**src/rtl/tetris_input_pkg.sv**
```systemverilog
// Shared types and defaults for the tetris key input path (debouncer -> autorepeat -> game).
package tetris_input_pkg;

  typedef enum logic [1:0] {
    IDLE   = 2'd0,
    DELAY  = 2'd1,
    REPEAT = 2'd2
  } ar_state_e;

  localparam int CLK_HZ_DEFAULT     = 25_000_000;
  localparam int DAS_DELAY_DEFAULT  = 4_000_000;
  localparam int ARR_PERIOD_DEFAULT = 1_250_000;
  localparam int CNT_W_DEFAULT      = 22;

  localparam logic [7:0] REPEATS_MAX = 8'd255;

  function automatic logic [7:0] sat_inc(input logic [7:0] v);
    return (v == REPEATS_MAX) ? REPEATS_MAX : v + 8'd1;
  endfunction

endpackage

```
**src/rtl/key_autorepeat.sv**
```systemverilog
// Delayed auto-shift for one key: a move on press, another after DAS_DELAY,
// then one every ARR_PERIOD until release or until the game stops accepting input.
module key_autorepeat
  import tetris_input_pkg::*;
#(
  parameter int CLK_HZ     = CLK_HZ_DEFAULT,
  parameter int DAS_DELAY  = DAS_DELAY_DEFAULT,
  parameter int ARR_PERIOD = ARR_PERIOD_DEFAULT,
  parameter int CNT_W      = CNT_W_DEFAULT
) (
  input  logic       clk,
  input  logic       rst_n,
  input  logic       pressed,
  input  logic       released,
  input  logic       enable,
  output logic       move,
  output logic       held,
  output logic [7:0] repeats
);

  localparam logic [CNT_W-1:0] DAS_LAST = CNT_W'(DAS_DELAY - 1);
  localparam logic [CNT_W-1:0] ARR_LAST = CNT_W'(ARR_PERIOD - 1);
  localparam logic [CNT_W-1:0] CNT_ZERO = {CNT_W{1'b0}};
  localparam logic [CNT_W-1:0] CNT_ONE  = {{(CNT_W-1){1'b0}}, 1'b1};

  if (CLK_HZ < 1 || DAS_DELAY < 2 || ARR_PERIOD < 2 ||
      longint'(DAS_DELAY) > (longint'(1) << CNT_W) ||
      longint'(ARR_PERIOD) > (longint'(1) << CNT_W)) begin : g_bad_param
    $error("key_autorepeat: illegal parameter combination");
  end

  ar_state_e        state_q, state_d;
  logic [CNT_W-1:0] timer_q, timer_d;
  logic             move_q, move_d;
  logic             held_q, held_d;
  logic [7:0]       repeats_q, repeats_d;

  // Next-state logic: enable > released > pressed > timer expiry.
  always_comb begin
    state_d   = state_q;
    timer_d   = timer_q;
    move_d    = 1'b0;
    repeats_d = repeats_q;
    if (!enable) begin
      state_d = IDLE;
      timer_d = CNT_ZERO;
    end else if (released) begin
      state_d = IDLE;
      timer_d = CNT_ZERO;
    end else if (pressed) begin
      state_d   = DELAY;
      timer_d   = CNT_ZERO;
      move_d    = 1'b1;
      repeats_d = 8'd1;
    end else begin
      case (state_q)
        DELAY: begin
          if (timer_q == DAS_LAST) begin
            state_d   = REPEAT;
            timer_d   = CNT_ZERO;
            move_d    = 1'b1;
            repeats_d = sat_inc(repeats_q);
          end else begin
            timer_d = timer_q + CNT_ONE;
          end
        end
        REPEAT: begin
          if (timer_q == ARR_LAST) begin
            timer_d   = CNT_ZERO;
            move_d    = 1'b1;
            repeats_d = sat_inc(repeats_q);
          end else begin
            timer_d = timer_q + CNT_ONE;
          end
        end
        default: begin
          state_d = IDLE;
          timer_d = CNT_ZERO;
        end
      endcase
    end
    held_d = (state_d != IDLE);
  end

  // State, timer and registered outputs.
  always_ff @(posedge clk or negedge rst_n) begin
    if (!rst_n) begin
      state_q   <= IDLE;
      timer_q   <= CNT_ZERO;
      move_q    <= 1'b0;
      held_q    <= 1'b0;
      repeats_q <= 8'd0;
    end else begin
      state_q   <= state_d;
      timer_q   <= timer_d;
      move_q    <= move_d;
      held_q    <= held_d;
      repeats_q <= repeats_d;
    end
  end

  assign move    = move_q;
  assign held    = held_q;
  assign repeats = repeats_q;

endmodule
```
**config.mk**
```make
export PLATFORM = asap7
export DESIGN_NAME = key_autorepeat
export DESIGN_NICKNAME = d
export VERILOG_FILES = /design/src/rtl/tetris_input_pkg.sv /design/src/rtl/key_autorepeat.sv
export SDC_FILE = /design/constraint.sdc
export NUM_CORES = 1
export LEC_CHECK = 0
export BUFFER_PORTS_ARGS = -buffer_cell BUFx4_ASAP7_75t_R
export CAP_MARGIN = 0
export CORE_ASPECT_RATIO = 2
export CORE_MARGIN = 1
export CORE_UTILIZATION = 40
export CORNER = TC
export CTS_CLUSTER_DIAMETER = 20
export DETAILED_ROUTE_END_ITERATION = 16
export GPL_TIMING_DRIVEN = 0
export PLACE_DENSITY = 0.68
export SETUP_SLACK_MARGIN = 10.0
export SYNTH_ARGS = -nofsm -noshare
export SYNTH_HDL_FRONTEND = slang
export SYNTH_SLANG_ARGS = --single-unit
```
**constraint.sdc**
```tcl
# times in ps, capacitances in fF
create_clock -name clk -period 495 [get_ports clk]
set_clock_uncertainty 20 [all_clocks]
set_input_delay 49.5 -clock clk [delete_from_list [all_inputs] [get_ports clk]]
set_output_delay 49.5 -clock clk [all_outputs]
set_load 5 [all_outputs]
```
## After elaboration in Yosys (flattened, before gate mapping)

Cells that the tools add are included.

| operators by class | value |
|---|---|
| reductions and logical operators | 3 |
| equality and inequality tests | 7 |
| bitwise logic cells | 1 |
| mux-type cells | 22 |
| add/sub/neg operators | 2 |

Operators with widths:

| operator | number |
|---|---|
| $mux W22 | 5 |
| $pmux W22 S2 | 1 |
| $mux W8 | 4 |
| $add A22 B1 Y22 const B | 1 |
| $eq A22 B21 Y1 const B | 1 |
| $eq A22 B22 Y1 const B | 1 |
| $pmux W8 S2 | 1 |
| $add A8 B1 Y8 const B | 1 |
| $eq A8 B8 Y1 const B | 1 |
| $mux W2 | 4 |
| $ne A3 B3 Y1 const B | 2 |
| $mux W1 | 5 |
| $reduce_and A5 Y1 | 1 |
| $pmux W2 S2 | 1 |
| $reduce_bool A3 Y1 | 1 |
| $eq A2 B1 Y1 const B | 1 |
| $eq A2 B2 Y1 const B | 1 |
| $pmux W1 S2 | 1 |
| $reduce_bool A2 Y1 | 1 |
| $not A1 Y1 | 1 |

| storage, ports and cells | value |
|---|---|
| output and inout port bits | 10 |
| register bits after elaboration | 34 |

## Depth between registers and ports, before layout

Gate-level depths: netlist (run 1).

| logic depth | value |
|---|---|
| depth after elaboration | 7 |
| mapped depth | 9 |

## Worst setup path after synthesis (run 1)

No wires, ideal clock.

| timing | value |
|---|---|
| path type | register -> register |
| start point | register timer_q[0] |
| end point | register timer_q[16] |
| setup slack | 115.6 ps |
| path buffers | 1 |
| data arrival time | 339.5 ps |
| stages on the path, launching flop included | 8 |
| cell sequence | DFFASRHQNx1 OR5x1 BUFx6f OR4x2 OR4x2 OR3x1 OAI21x1 AND3x2 |

| between the ends | value |
|---|---|
| cells in the longest elaborated chain, start to end | 6 |
| elaborated cells between the ends (all ways) | 9 |

Ends and longest elaborated chain:

| item | RTL line | source |
|---|---|---|
| from (decl) | key_autorepeat.sv:33 | `logic [CNT_W-1:0] timer_q, timer_d;` |
| from (signal assigned) | key_autorepeat.sv:95 | `timer_q <= timer_d;` |
| $add A22 B1 Y22 (tied with other cells) | key_autorepeat.sv:64, key_autorepeat.sv:73 |  |
| $mux W22, on equally long branches | key_autorepeat.sv:68, key_autorepeat.sv:58 |  |
| $pmux W22 S2 * | key_autorepeat.sv:56 | `case (state_q)` |
| $mux W22 * | key_autorepeat.sv:50 | `end else if (pressed) begin` |
| $mux W22 * | key_autorepeat.sv:47 | `end else if (released) begin` |
| $mux W22 * | key_autorepeat.sv:44 | `if (!enable) begin` |
| net timer_d[16] | key_autorepeat.sv:33 |  |

The timed path passes the listed nets; every way through them passes the cells marked *.
A chain may end at the register's enable or synchronous reset.

## Worst setup path after layout (run 1)

Same ends and word-level chain as after synthesis.

==> results by stage, run 1 <==
Run status:
- The flow ran to the end, but the final reports show violations.
- The final reports fail on negative hold slack.

Floorplanning:
- In this run the count of I/O pins placed on the die edge is 15.
- The effective utilization at floorplan is 0.417.
- The die covers 107 µm².
- The floorplan core area is between 60 and 70 µm².
- From bottom edge to top edge, the die measures approximately 14 µm.
- The die span in x is 7.84 µm.
- Row generation in the floorplan step produced 42 rows.

Final layout:
- The fill cell instance count of the final layout is about 360.
- The final cell count without fillers is 332.
- From synthesis to final layout, the design area changed by 23.6%.
- The ratio of cells with drive above 1 in the final layout is 0.242.
- The core occupancy in the finished layout is 0.515.
- The area used by multi-input combinational logic is 12.8 µm².
- After routing the design area is between 30 and 40 µm².
- Registers take 12.9 µm².
- The net count of the finished layout is 252.
- The number of antenna diodes in the final layout is 0.

Yosys:
- The flip-flop cell with the highest count after synthesis is DFFASRHQNx1.
- The post-synthesis sequential element count is 34.
- The most area-hungry cell type in the Yosys netlist is DFFASRHQNx1.
- In the synthesized netlist the async set-or-reset flop fraction comes to 1.00.
- The post-synthesis average cell area is 0.143 µm².
- The Yosys warning count is 1.
- The fraction of the yosys area taken by sequential cells is 0.472.
- By area the synthesized netlist is led by DFFASRHQNx1 47%, NAND2x1 6.4%, OR3x1 5.4%, OR4x1 4.9%, AND3x1 4.8%.
- The commonest cells after synthesis are 34 x DFFASRHQNx1, 23 x INVx1, 20 x NAND2x1.
- The share of synthesized area in the top cell type comes to 0.472.
- The cell area that synthesis handed to floorplanning was about 27 µm².
- DFFASRHQNx1 is the most common cell in the netlist.
- The gate count after technology mapping is 191.
- The distinct cell type count after synthesis is 30.

Clocking:
- The root cell of the clock tree is BUFx4.
- The number of buffers inserted during clock tree synthesis is 5.
- The total number of clock tree sinks is 34.
- No sink is reached through more buffers than the 2 on the longest clock path.
- After clock tree synthesis, the clock-pin slew on the worst setup and hold paths is approximately 21 ps.
- In this run the number of H-tree levels came out at 2.
- The CTS tree is built.
- At the later pin of the worst-skew pair, clock insertion delay measures between 50 and 60 ps.

Timing:
- Setup violations remaining at the end of the flow were counted as 0.
- For the final routed database, the setup TNS stands at 0 ps.
- In the finished design, the share of the clock period the worst path needs comes to 0.805.
- Across all setup checks in the final design, the least slack found is 96.5 ps.
- Setup repair after global routing left no endpoint under its margin.
- The number of hold violations in the final report came to 2.
- The achievable clock frequency is 2.51 GHz.
- The number of max-slew violations in the final report is 0.
- The final hold slack is -0.0602 ps.
- For the pin with the worst max-slew slack, the measured transition is 83.8 ps.
- For the finished layout, the period the worst path requires is 399 ps.
- The worst-case headroom to the max-slew limit is 0.738.

Critical path:
- The reg-to-reg critical path startpoint is timer_q[0].
- The endpoint identified for the worst register-to-register timing path is timer_q[16].
- The worst setup path is captured at a flop.
- Counting cells, the worst reg-to-reg path comes to 7.
- Setup slack on the worst reg-to-reg path comes out at approximately 96 ps.
- The category of the most critical setup path is flop to flop.
- For the worst setup path, the data required time is roughly 500 ps.
- The highest net fanout along the worst path is 8.
- For the worst setup path, the data arrival time is 417 ps.
- The element type at the critical path start is a flop.
- The most critical setup path has its endpoint at timer_q[16].
- Tracing the worst setup path back leads to its startpoint at timer_q[0].

Hold path:
- The type of the worst min-delay path is primary input to asynchronous set/reset pin.

Detailed routing:
- Using the TritonRoute via totals, the vias-per-cell ratio works out to ~5.5.
- Wire segments on M3 add up to 307 µm in the final route.
- The detailed-routing wirelength on M2 is 152 µm.
- For this block, the routed nets add up to 504 µm of wire.
- The overall via count from detail_route is about 1800.
- The highest layer touched by signal routing is M5.
- The final antenna-violating net count is 0.
- The number of detailed-route iterations in the first pass is 4.
- After the first detailed-routing iteration, the DRC count stood at 65.
- In the routed design, unresolved DRC markers number 0.
- The routed length on M4 is approximately 23 µm.
- After detailed routing, the average wire length per cell comes to 1.52 µm.

GRT:
- The first global-routing pass estimated approximately 830 µm of wire.
- For this run, the total global-route usage over all layers was measured as 0.0617.
- The aggregate global routing overflow is 0.
- The via count of the first global-routing pass was ~1900.
- The largest net degree at the start of global routing is 35.

Job:
- Max-cap violations in this run came to 0.

Power and ir drop:
- The share of total power in combinational logic is 0.077.
- The power dissipated by switching net loads is 0.0000339 W.
- The fraction of power spent switching nets is 0.289.
- Summed over all cells, the static leakage comes to 25.0 nW.
- The total internal power is 0.0000832 W.
- Power spread over the standard cell area amounts to 3470 nW/µm².
- Across the VDD grid, the largest voltage drop is between 0.0015 and 0.002 V.
- The sequential group share of total power is 0.390.
- The share of total power dissipated in the clock network is 0.533.

Place:
- The post-placement cell area is 32.6 µm².
- At the end of routability-driven placement, the weighted congestion stood at 0.548.
- The total placed cells including tap cells is 322.
- Before CTS, the worst setup slack after placement is 97.9 ps.
- Summed over all nets, the half-perimeter wirelength after detailed placement is 376 µm.
- In this run the tool buffered the top-level ports with 14 buffer cells.
## area by class of cell
type | instances | area share
Sequential cell | 34 | 0.382
Multi-Input combinational cell | 128 | 0.380
Tap cell | 84 | 0.0726
Timing Repair Buffer | 16 | 0.0467
Tie cell | 34 | 0.0441
Inverter | 23 | 0.0298
Clock buffer | 8 | 0.0285
Buffer | 5 | 0.0156
## power by group through the flow
stage               sequential [W]  clock [W]  combinational [W]
floorplan                0.0000470          0         0.00000522
global placement         0.0000470          0         0.00000866
detailed placement       0.0000470          0         0.00000871
CTS                      0.0000456  0.0000633         0.00000897
global route             0.0000456  0.0000655         0.00000953
finish                   0.0000456  0.0000625         0.00000900
## per-layer routing
layer | vias to the layer above | track usage
M2 | 1037 | 0.0987
M1 | 724 | -
M5 | 0 | 0.0327
M4 | 16 | 0.0143
M3 | 60 | 0.148
M6 | 0 | 0
M7 | - | 0
## metrics by stage
step           total power (W)  hold WS [ps]
2_1_floorplan        0.0000522          8.34
5_1_grt               0.000121        0.0919
3_3_place_gp         0.0000557          47.1
6_report              0.000117       -0.0602
4_1_cts               0.000118          1.52
3_5_place_dp         0.0000558          47.0
## repair_timing
action	in CTS	in global routing
endpoints found under the hold margin	35	0
gates resized for setup	0	0
hold buffers	2	0
setup buffers	0	0
endpoints found under the setup margin	0	0
## cells by family (layout without fill, tap and decap cells)
logic type | Yosys count | count (layout) | synth area share
flip-flops | 34 | 34 | 0.472
AO/OA/AOI/OAI | 31 | 31 | 0.122
AND/OR/NAND/NOR | 91 | 91 | 0.311
XOR/XNOR | 6 | 6 | 0.0363
other | 1 | 34 | 0.00160
buffers and inverters | 28 | 52 | 0.0561
## state kept, by name, summed over array words and instances, names as in the netlist
signal,count
move,1
held,1
state_q,2
repeats,8
timer_q,22
## placed cells by master, fill, tap and decap left out, types with 2 or more instances in the layout
| master | netlist | final |
|---|---|---|
| DFFASRHQNx1 | 34 | 34 |
| TIEHIx1 | 1 | 34 |
| INVx1 | 23 | 23 |
| NAND2x1 | 20 | 20 |
| BUFx4 | 0 | 19 |
| OR3x1 | 17 | 17 |
| AND3x1 | 15 | 15 |
| OR4x1 | 13 | 13 |
| OAI21x1 | 10 | 10 |
| AO21x1 | 10 | 10 |
| AND2x2 | 8 | 8 |
| OA21x2 | 5 | 5 |
| BUFx2 | 2 | 5 |
| OR2x2 | 4 | 4 |
| XOR2x2 | 3 | 3 |
| NOR2x1 | 3 | 3 |
| OR5x1 | 2 | 2 |
| BUFx6f | 2 | 2 |
| OR2x4 | 2 | 2 |
| OA211x2 | 2 | 2 |
| OR4x2 | 2 | 2 |
| AND3x2 | 2 | 2 |
| XNOR2x1 | 2 | 2 |
| AOI21x1 | 2 | 2 |
## how the worst min path moves through the flow
| stage | slack [ps] | cells past startpoint | to | start |
|---|---|---|---|---|
| floorplan | 8 | 0 | held | rst_n |
| global placement | 47 | 1 | repeats[2] | repeats[2] |
| detailed placement | 47 | 1 | repeats[2] | repeats[2] |
| CTS | 2 | 2 | timer_q[21] | rst_n |
| global route | 0.09 | 2 | repeats[7] | rst_n |
| finish | -0.06 | 2 | repeats[7] | rst_n |
## worst max-delay path, stage by stage (launching register included)
cell and delay, ps:
DFFASRHQNx1 77, OR5x1 55, BUFx6f 24, OR4x2 58
OR4x2 57, OR3x1 44, OAI21x1 16, AND3x2 29
No activity file was read; power rests on OpenSTA's default activity.
==> run 2, diff against run 1 <==
Clock period 495 ps to 400 ps, I/O delays scaled along.
==> results by stage, run 2 (synthesis gave the netlist of run 1 again) <==
Power and ir drop:
- For this design the ratio of total power to cell area is 4210 nW/µm².
- The analysis attributes to cell leakage a power of 26.5 nW.
- The worst voltage drop across the vdd grid is 0.00217 V.
- After layout, the design draws a total of 0.000145 W.

Timing:
- The number of max-slew violations in the final report is 0.
- The number of hold violations in the final report was 0.
- Setup repair after global routing left no endpoint under its margin.
- Derived from the worst setup path, the maximum achievable clock frequency is about 2.7 GHz.
- The final setup violation count is 0.
- The minimum clock period is 376 ps.
- The tightest hold path in the finished design has a slack of about 3.0 ps.
- Dividing the final minimum period by the clock period gives 0.940.
- The worst-case headroom to the max-slew limit is 0.528.
- For the final routed database, the setup TNS stands at 0 ps.
- The transition time of the tightest slew-check pin is 151 ps.

Place:
- The total half-perimeter wirelength after legalization and detailed placement is around 380 µm.
- During placement, the flow inserted port buffers numbering 14.
- The total placed cells including tap cells is 322.
- The last weighted congestion value of the routability-driven placer is around 0.55.

Job:
- Max-cap violations in this run came to 0.

Floorplanning:
- During I/O placement, the number of pins put on the boundary was 15.
- The vertical die dimension is 13.7 µm.
- The effective utilization at floorplan is 0.417.
- The die footprint is 107 µm².
- The placement row count is 42.
- From left edge to right edge, the die measures 7.84 µm.
- The floorplan core area is 65.5 µm².

GRT:
- For this run the aggregate overflow at the end of global routing stands at 0.
- The aggregate global-route resource usage is 0.0631.
- The largest net degree at the start of global routing is 35.
- The via count of the first global-routing pass was 1883.
- The global-route wire length before repair is 848 µm.

Detailed routing:
- The final routed wire length divided by cell count is 1.51 µm.
- Across all layers, the routed design uses ~1900 vias.
- After detailed routing, the number of vias per cell comes to 5.48.
- The total wire length is 514 µm.
- The violation count after the first detailed-route iteration is 59.
- The count of nets left with antenna violations once routing finished came out at 0.
- The post-route DRC violation count is 0.
- The number of detailed-route iterations in the first pass is 4.

Critical path:
- The highest net fanout along the worst path is 8.
- The type of element capturing the critical path is a flop.
- The required time reported for the critical path endpoint is 419 ps.
- The worst setup path is launched from a flop.
- The category of the most critical setup path is flop to flop.
- Data arrives at the worst endpoint at 395 ps.

Clocking:
- The largest buffer count on any clock path is 2.
- The number of H-tree branching levels is 2.
- For the worst-skew pair, the clock arrives at the later sink with an insertion delay of 55 ps.
- The number of buffers inserted during clock tree synthesis is 5.
- The total number of clock tree sinks is 34.
- The clock slew seen by the registers of the worst setup and hold paths is 21 ps.
- The CTS tree is built.
- The tree is rooted in a BUFx4.

Final layout:
- The final cell count without fillers is 341.
- The area growth from synthesis to layout is 26.3%.
- The register with the most flip-flops in the layout has 22 of them.
- Once layout is complete, the utilization of the core stands at 0.526.
- The top cell types in the final layout, fill and taps aside, are 34 x DFFASRHQNx1, 34 x TIEHIx1, 23 x INVx1, 20 x NAND2x1, 19 x BUFx4.
- The ratio of cells with drive above 1 in the final layout is 0.268.
- The filler cells instantiated in the layout total 356.
- The register ranked first by flip-flop count is timer_q.
- The net count of the finished layout is 261.
- The number of antenna diodes in the final layout is 0.

Hold path:
- In this run the worst hold path is classified as primary input to flop.

Run status:
- The run finished with clean final reports.
## run 2: cell count changes in the layout (fill, tap and decap cells not counted), sizes merged
cell  delta
BUF      +9
## run 2: area by class of cell
type / count / area (µm²) / share of cell area
Clock buffer: 8 / 0.962 / 0.0279
Tap cell: 84 / 2.45 / 0.0710
Inverter: 23 / 1.01 / 0.0292
Sequential cell: 34 / 12.9 / 0.374
Timing Repair Buffer: 25 / 2.33 / 0.0677
Buffer: 5 / 0.525 / 0.0152
Multi-Input combinational cell: 128 / 12.8 / 0.372
Tie cell: 34 / 1.49 / 0.0431
## run 2: path summary, 6_finish.rpt
check,startpoint,to,slack [ps],cells after the start
worst max-delay path,timer_q[2],timer_q[16],24,7
worst min-delay path,enable,repeats[7],3,3
worst max register to register,timer_q[2],timer_q[16],24,7
worst min register to register,repeats[2],repeats[2],47,1
max in group asynchronous,rst_n,timer_q[13],299,3
min in group asynchronous,rst_n,repeats[7],24,3
## run 2: timing repair
action	4_1_cts	5_1_grt
resized for setup	0	0
pin swaps	0	2
endpoints found under the setup margin	2	2
endpoints found under the hold margin	36	0
setup buffers	4	3
hold buffers	4	0
cloned	0	0
## run 2: per-stage QoR
step	instance area, µm²	worst slack (ps)
final	34.5	24.1
after detailed placement	32.6	2.94
after global placement	32.6	3.28
after global routing	34.5	16.2
after CTS	34.2	11.2
after floorplan	28.7	20.6
## run 2: where the power goes
part            total, W  internal, W  switching (W)
Sequential     0.0000564    0.0000561    0.000000351
Combinational  0.0000116   0.00000347     0.00000810
Clock          0.0000773    0.0000437      0.0000336
## run 2: metal layers
layer | global-route usage | share of wire | vias up | routed length, µm
M7 | 0 | 0 | - | 0
M6 | 0 | 0 | 0 | 0
M5 | 0.0327 | 0.041 | 0 | 21
M4 | 0.0143 | 0.037 | 16 | 19
M3 | 0.153 | 0.61 | 58 | 315
M2 | 0.101 | 0.31 | 1051 | 157
M1 | - | - | 742 | -
## run 2: worst max-delay path, cell delays in order (launching register included)
cell and delay, ps:
DFFASRHQNx1 66, OR5x1 50, BUFx6f 24, OR4x2 53, OR4x2 56, OR3x1 43
OAI21x1 16, AND3x2 29
==> run 3, diff against run 2 <==
Settings changed: ABC_AREA set to 1, PLACE_DENSITY 0.68 to 0.67.
==> results by stage, run 3 <==
Critical path:
- The required time reported for the critical path endpoint is 417 ps.
- The worst setup path is captured at a flop.
- Counting cells, the worst reg-to-reg path comes to 8.
- The critical register-to-register path endpoint is timer_q[12].
- The worst-case register-to-register setup slack is 63 ps.
- At the worst endpoint, the arrival time is between 300 and 400 ps.
- Along the worst path, the maximum fanout reaches 10.
- STA classifies the critical path startpoint as a flop.
- The category of the most critical setup path is flop to flop.
- The worst register-to-register path begins at timer_q[0].

Floorplanning:
- The floorplan has 49 rows.
- The floorplan step set the die width to 8.76 µm.
- The die footprint is 136 µm².
- The number of I/O pins is 15.
- The effective utilization at floorplan is 0.412.
- The region available for standard cell placement spans 88.6 µm².
- The vertical die dimension is 15.5 µm.

Timing:
- The worst path in the final design needs a cycle of 337 ps, including I/O delays and setup.
- The achievable clock frequency is 2.96 GHz.
- The post-route setup TNS is 0 ps.
- The number of max-slew violations in the final report is 0.
- The final period utilization is 0.843.
- Setup slack closes at 62.6 ps.
- The number of hold violations in the final report is 0.
- The final setup violation count is 0.
- Headroom to the max-slew limit came out at 0.519.
- Setup repair after global routing left no endpoint under its margin.
- For the pin with the worst max-slew slack, the measured transition is approximately 150 ps.

Yosys:
- The share of synthesized flip-flops with an asynchronous set or reset is 1.00.
- The netlist uses 31 different library cells.
- In the synthesized netlist the dominant register cell turns out to be DFFASRHQNx1.
- The post-synthesis average cell area is approximately 0.14 µm².
- The most repeated cell in the gate-level netlist after synthesis is NAND2x1.
- The share of synthesized area in the top cell type comes to 0.353.
- Of all cell types, the one taking the most synthesized area is DFFASRHQNx1.
- In this run, synthesis produced a sequential element count of 34.
- After technology mapping, the gate count stands at 263.
- Of the synthesized area, sequential elements account for 0.353.
- The post-synthesis cell area is 36.5 µm².
- In the post-synthesis netlist, the biggest area contributors are DFFASRHQNx1 35%, NAND2x1 13%, NOR2x2 12%, NOR2x1 6.2%, XOR2x2 5.7%.
- The Yosys warning count is 1.
- By count the netlist is led by 54 x NAND2x1, 34 x DFFASRHQNx1, 32 x INVx1.

Job:
- Across the run, the number of max-cap violations was 0.

Final layout:
- The net count of the finished layout is 325.
- Of the cells placed in the final design, the portion with a size suffix greater than 1 is 0.315.
- The top cell types in the final layout, fill and taps aside, are 54 x NAND2x1, 34 x DFFASRHQNx1, 34 x TIEHIx1, 32 x INVx1, 29 x NOR2x2.
- The final cell count without fillers is roughly 420.
- The register with the most flip-flops in the layout has 22 of them.
- Leaving out fill and tap cells, the most frequent cell in the layout is NAND2x1.
- The number of diodes added for antenna fixing is 0.
- The register ranked first by flip-flop count is timer_q.
- The area growth from synthesis to layout is 18.9%.

Hold path:
- The worst hold path terminates at move.
- The min-delay analysis places its worst path in the category primary input to flop.
- The startpoint of the most critical hold path is released.
- The number of stages on the worst hold path is 4.

Power and ir drop:
- The power density over cell area is 3910 nW/µm².
- The share of total power in combinational logic is 0.179.
- The worst voltage drop across the vdd grid is 0.00193 V.
- The analysis attributes to net switching a power of between 0.00005 and 0.00006 W.
- Of the total power, the share spent switching nets is 0.325.
- The proportion of power drawn by the clock network is 0.453.
- The total internal power is 0.000115 W.
- Of the total power, registers draw 0.368.
- Summed over all cells, the static leakage comes to roughly 32 nW.

Detailed routing:
- Dividing the detail-routed wire length by the instance count gives 1.39 µm.
- The final antenna-violating net count is 0.
- The total wire length is 581 µm.
- The pre-antenna-repair detailed-routing pass consisted of 3 iterations.
- The overall via count from detail_route is between 2000 and 2500.
- In the routed design, unresolved DRC markers number 0.
- The post-detailed-route via-to-cell ratio is 5.07.
- The violation count after the first detailed-route iteration is 19.

Run status:
- The flow ran to the end, and the final reports show no timing, DRC or antenna violations.

Place:
- The last weighted congestion value of the routability-driven placer is around 0.52.
- The number of port buffers is 14.
- Including well taps, the total number of placed cells is 408.
- The total half-perimeter wirelength after legalization and detailed placement is roughly 470 µm.
- Timing analysis after detailed placement gives a worst setup slack of 65.8 ps.

Clocking:
- Clock tree synthesis inserted a total of 5 buffers.
- TritonCTS built the clock tree.
- Clock-pin slew was measured on the worst setup and hold paths at 21 ps.
- The clock drives 34 sinks.
- The H-tree was split into 2 levels.
- No sink is reached through more buffers than the 2 on the longest clock path.
- The root cell of the clock tree is BUFx4.
- Clock latency on the worst-skew pair, taken at its later pin, is 55 ps.

GRT:
- The global-route wire length before repair is 1000 µm.
- Across every metal layer, demand over resource in global routing totals 0.0588.
- The via count of the first global-routing pass was 2186.
- Summed over all layers, the global routing overflow is 0.
- Entering global routing, the biggest net connects 35 pins.
run 3: cell count changes after synthesis, moves of 4 or more:
cell / before / now
OR3x1: 17 / 5
INVx1: 23 / 32
NOR2x2: 0 / 29
NOR2x1: 3 / 26
OA21x2: 5 / 0
NAND2x1: 20 / 54
OR4x1: 13 / 1
NAND2x2: 0 / 6
AO21x1: 10 / 4
XOR2x2: 3 / 13
XNOR2x2: 1 / 5
AND3x1: 15 / 4
run 3: critical path, cell delays in order (launching register included):
cell and delay, ps:
DFFASRHQNx1 78, NOR2x2 24, NAND2x2 28, NOR2x2 28, NAND3x1 29, NAND2x1 15, AO21x2 41, BUFx12f 32
NOR2x2 12
run 3: how the worst max path moves through the flow:
stage / startpoint / endpoint / depth (start not counted)
global route: timer_q[0] / timer_q[13] / 8
detailed placement: timer_q[0] / timer_q[8] / 8
floorplan: timer_q[0] / timer_q[20] / 8
CTS: timer_q[0] / timer_q[12] / 8
finish: timer_q[0] / timer_q[12] / 8
global placement: timer_q[0] / timer_q[8] / 8
run 3: what timing repair did:
action | in CTS | in global routing
gates resized for setup | 0 | 0
setup buffers | 0 | 0
hold endpoints to repair | 35 | 0
hold buffers | 3 | 0
run 3: logic make-up (layout without fill, tap and decap cells):
| group | after synthesis | in the layout | share of synthesized area |
|---|---|---|---|
| XOR/XNOR | 19 | 19 | 0.0838 |
| other | 1 | 34 | 0.00120 |
| AND/OR/NAND/NOR | 146 | 146 | 0.425 |
| flip-flops | 34 | 34 | 0.353 |
| AO/OA/AOI/OAI | 21 | 21 | 0.0658 |
| buffers and inverters | 42 | 67 | 0.0710 |
run 3: metrics by stage:
step | utilization | total power (W) | cell area, µm² | hold WS (ps)
2_1_floorplan | - | 0.0000858 | 38.0 | -1.16
3_3_place_gp | 0.477 | 0.0000943 | 42.3 | 39.8
3_5_place_dp | 0.477 | 0.0000945 | 42.3 | 39.9
4_1_cts | 0.490 | 0.000173 | 43.4 | 11.1
5_1_grt | 0.490 | 0.000177 | 43.4 | 11.8
6_report | 0.490 | 0.000170 | 43.4 | 11.6
run 3: final cells by class:
type | instances | area, µm²
buffer | 7 | 0.991
clock buffer | 8 | 0.962
fill | 482 | 45.1
inverter | 35 | 1.60
multi-input combinational | 186 | 21.0
sequential | 34 | 12.9
tap | 98 | 2.86
tie | 34 | 1.49
timing repair buffer | 17 | 1.65
run 3: routing by layer:
metal	GRT usage	vias up	wire length, µm
M7	0	-	0
M4	0.0115	11	20
M2	0.0976	1179	174
M3	0.148	64	370
M1	-	872	-
M5	0.0231	0	15
M6	0	0	0
run 3: power by group through the flow:
stage | Sequential [W] | Combinational [W] | Clock [W]
5_1_grt | 0.0000627 | 0.0000322 | 0.0000826
3_5_place_dp | 0.0000644 | 0.0000301 | 0
3_3_place_gp | 0.0000643 | 0.0000299 | 0
4_1_cts | 0.0000626 | 0.0000307 | 0.0000794
6_report | 0.0000626 | 0.0000304 | 0.0000770
2_1_floorplan | 0.0000641 | 0.0000217 | 0
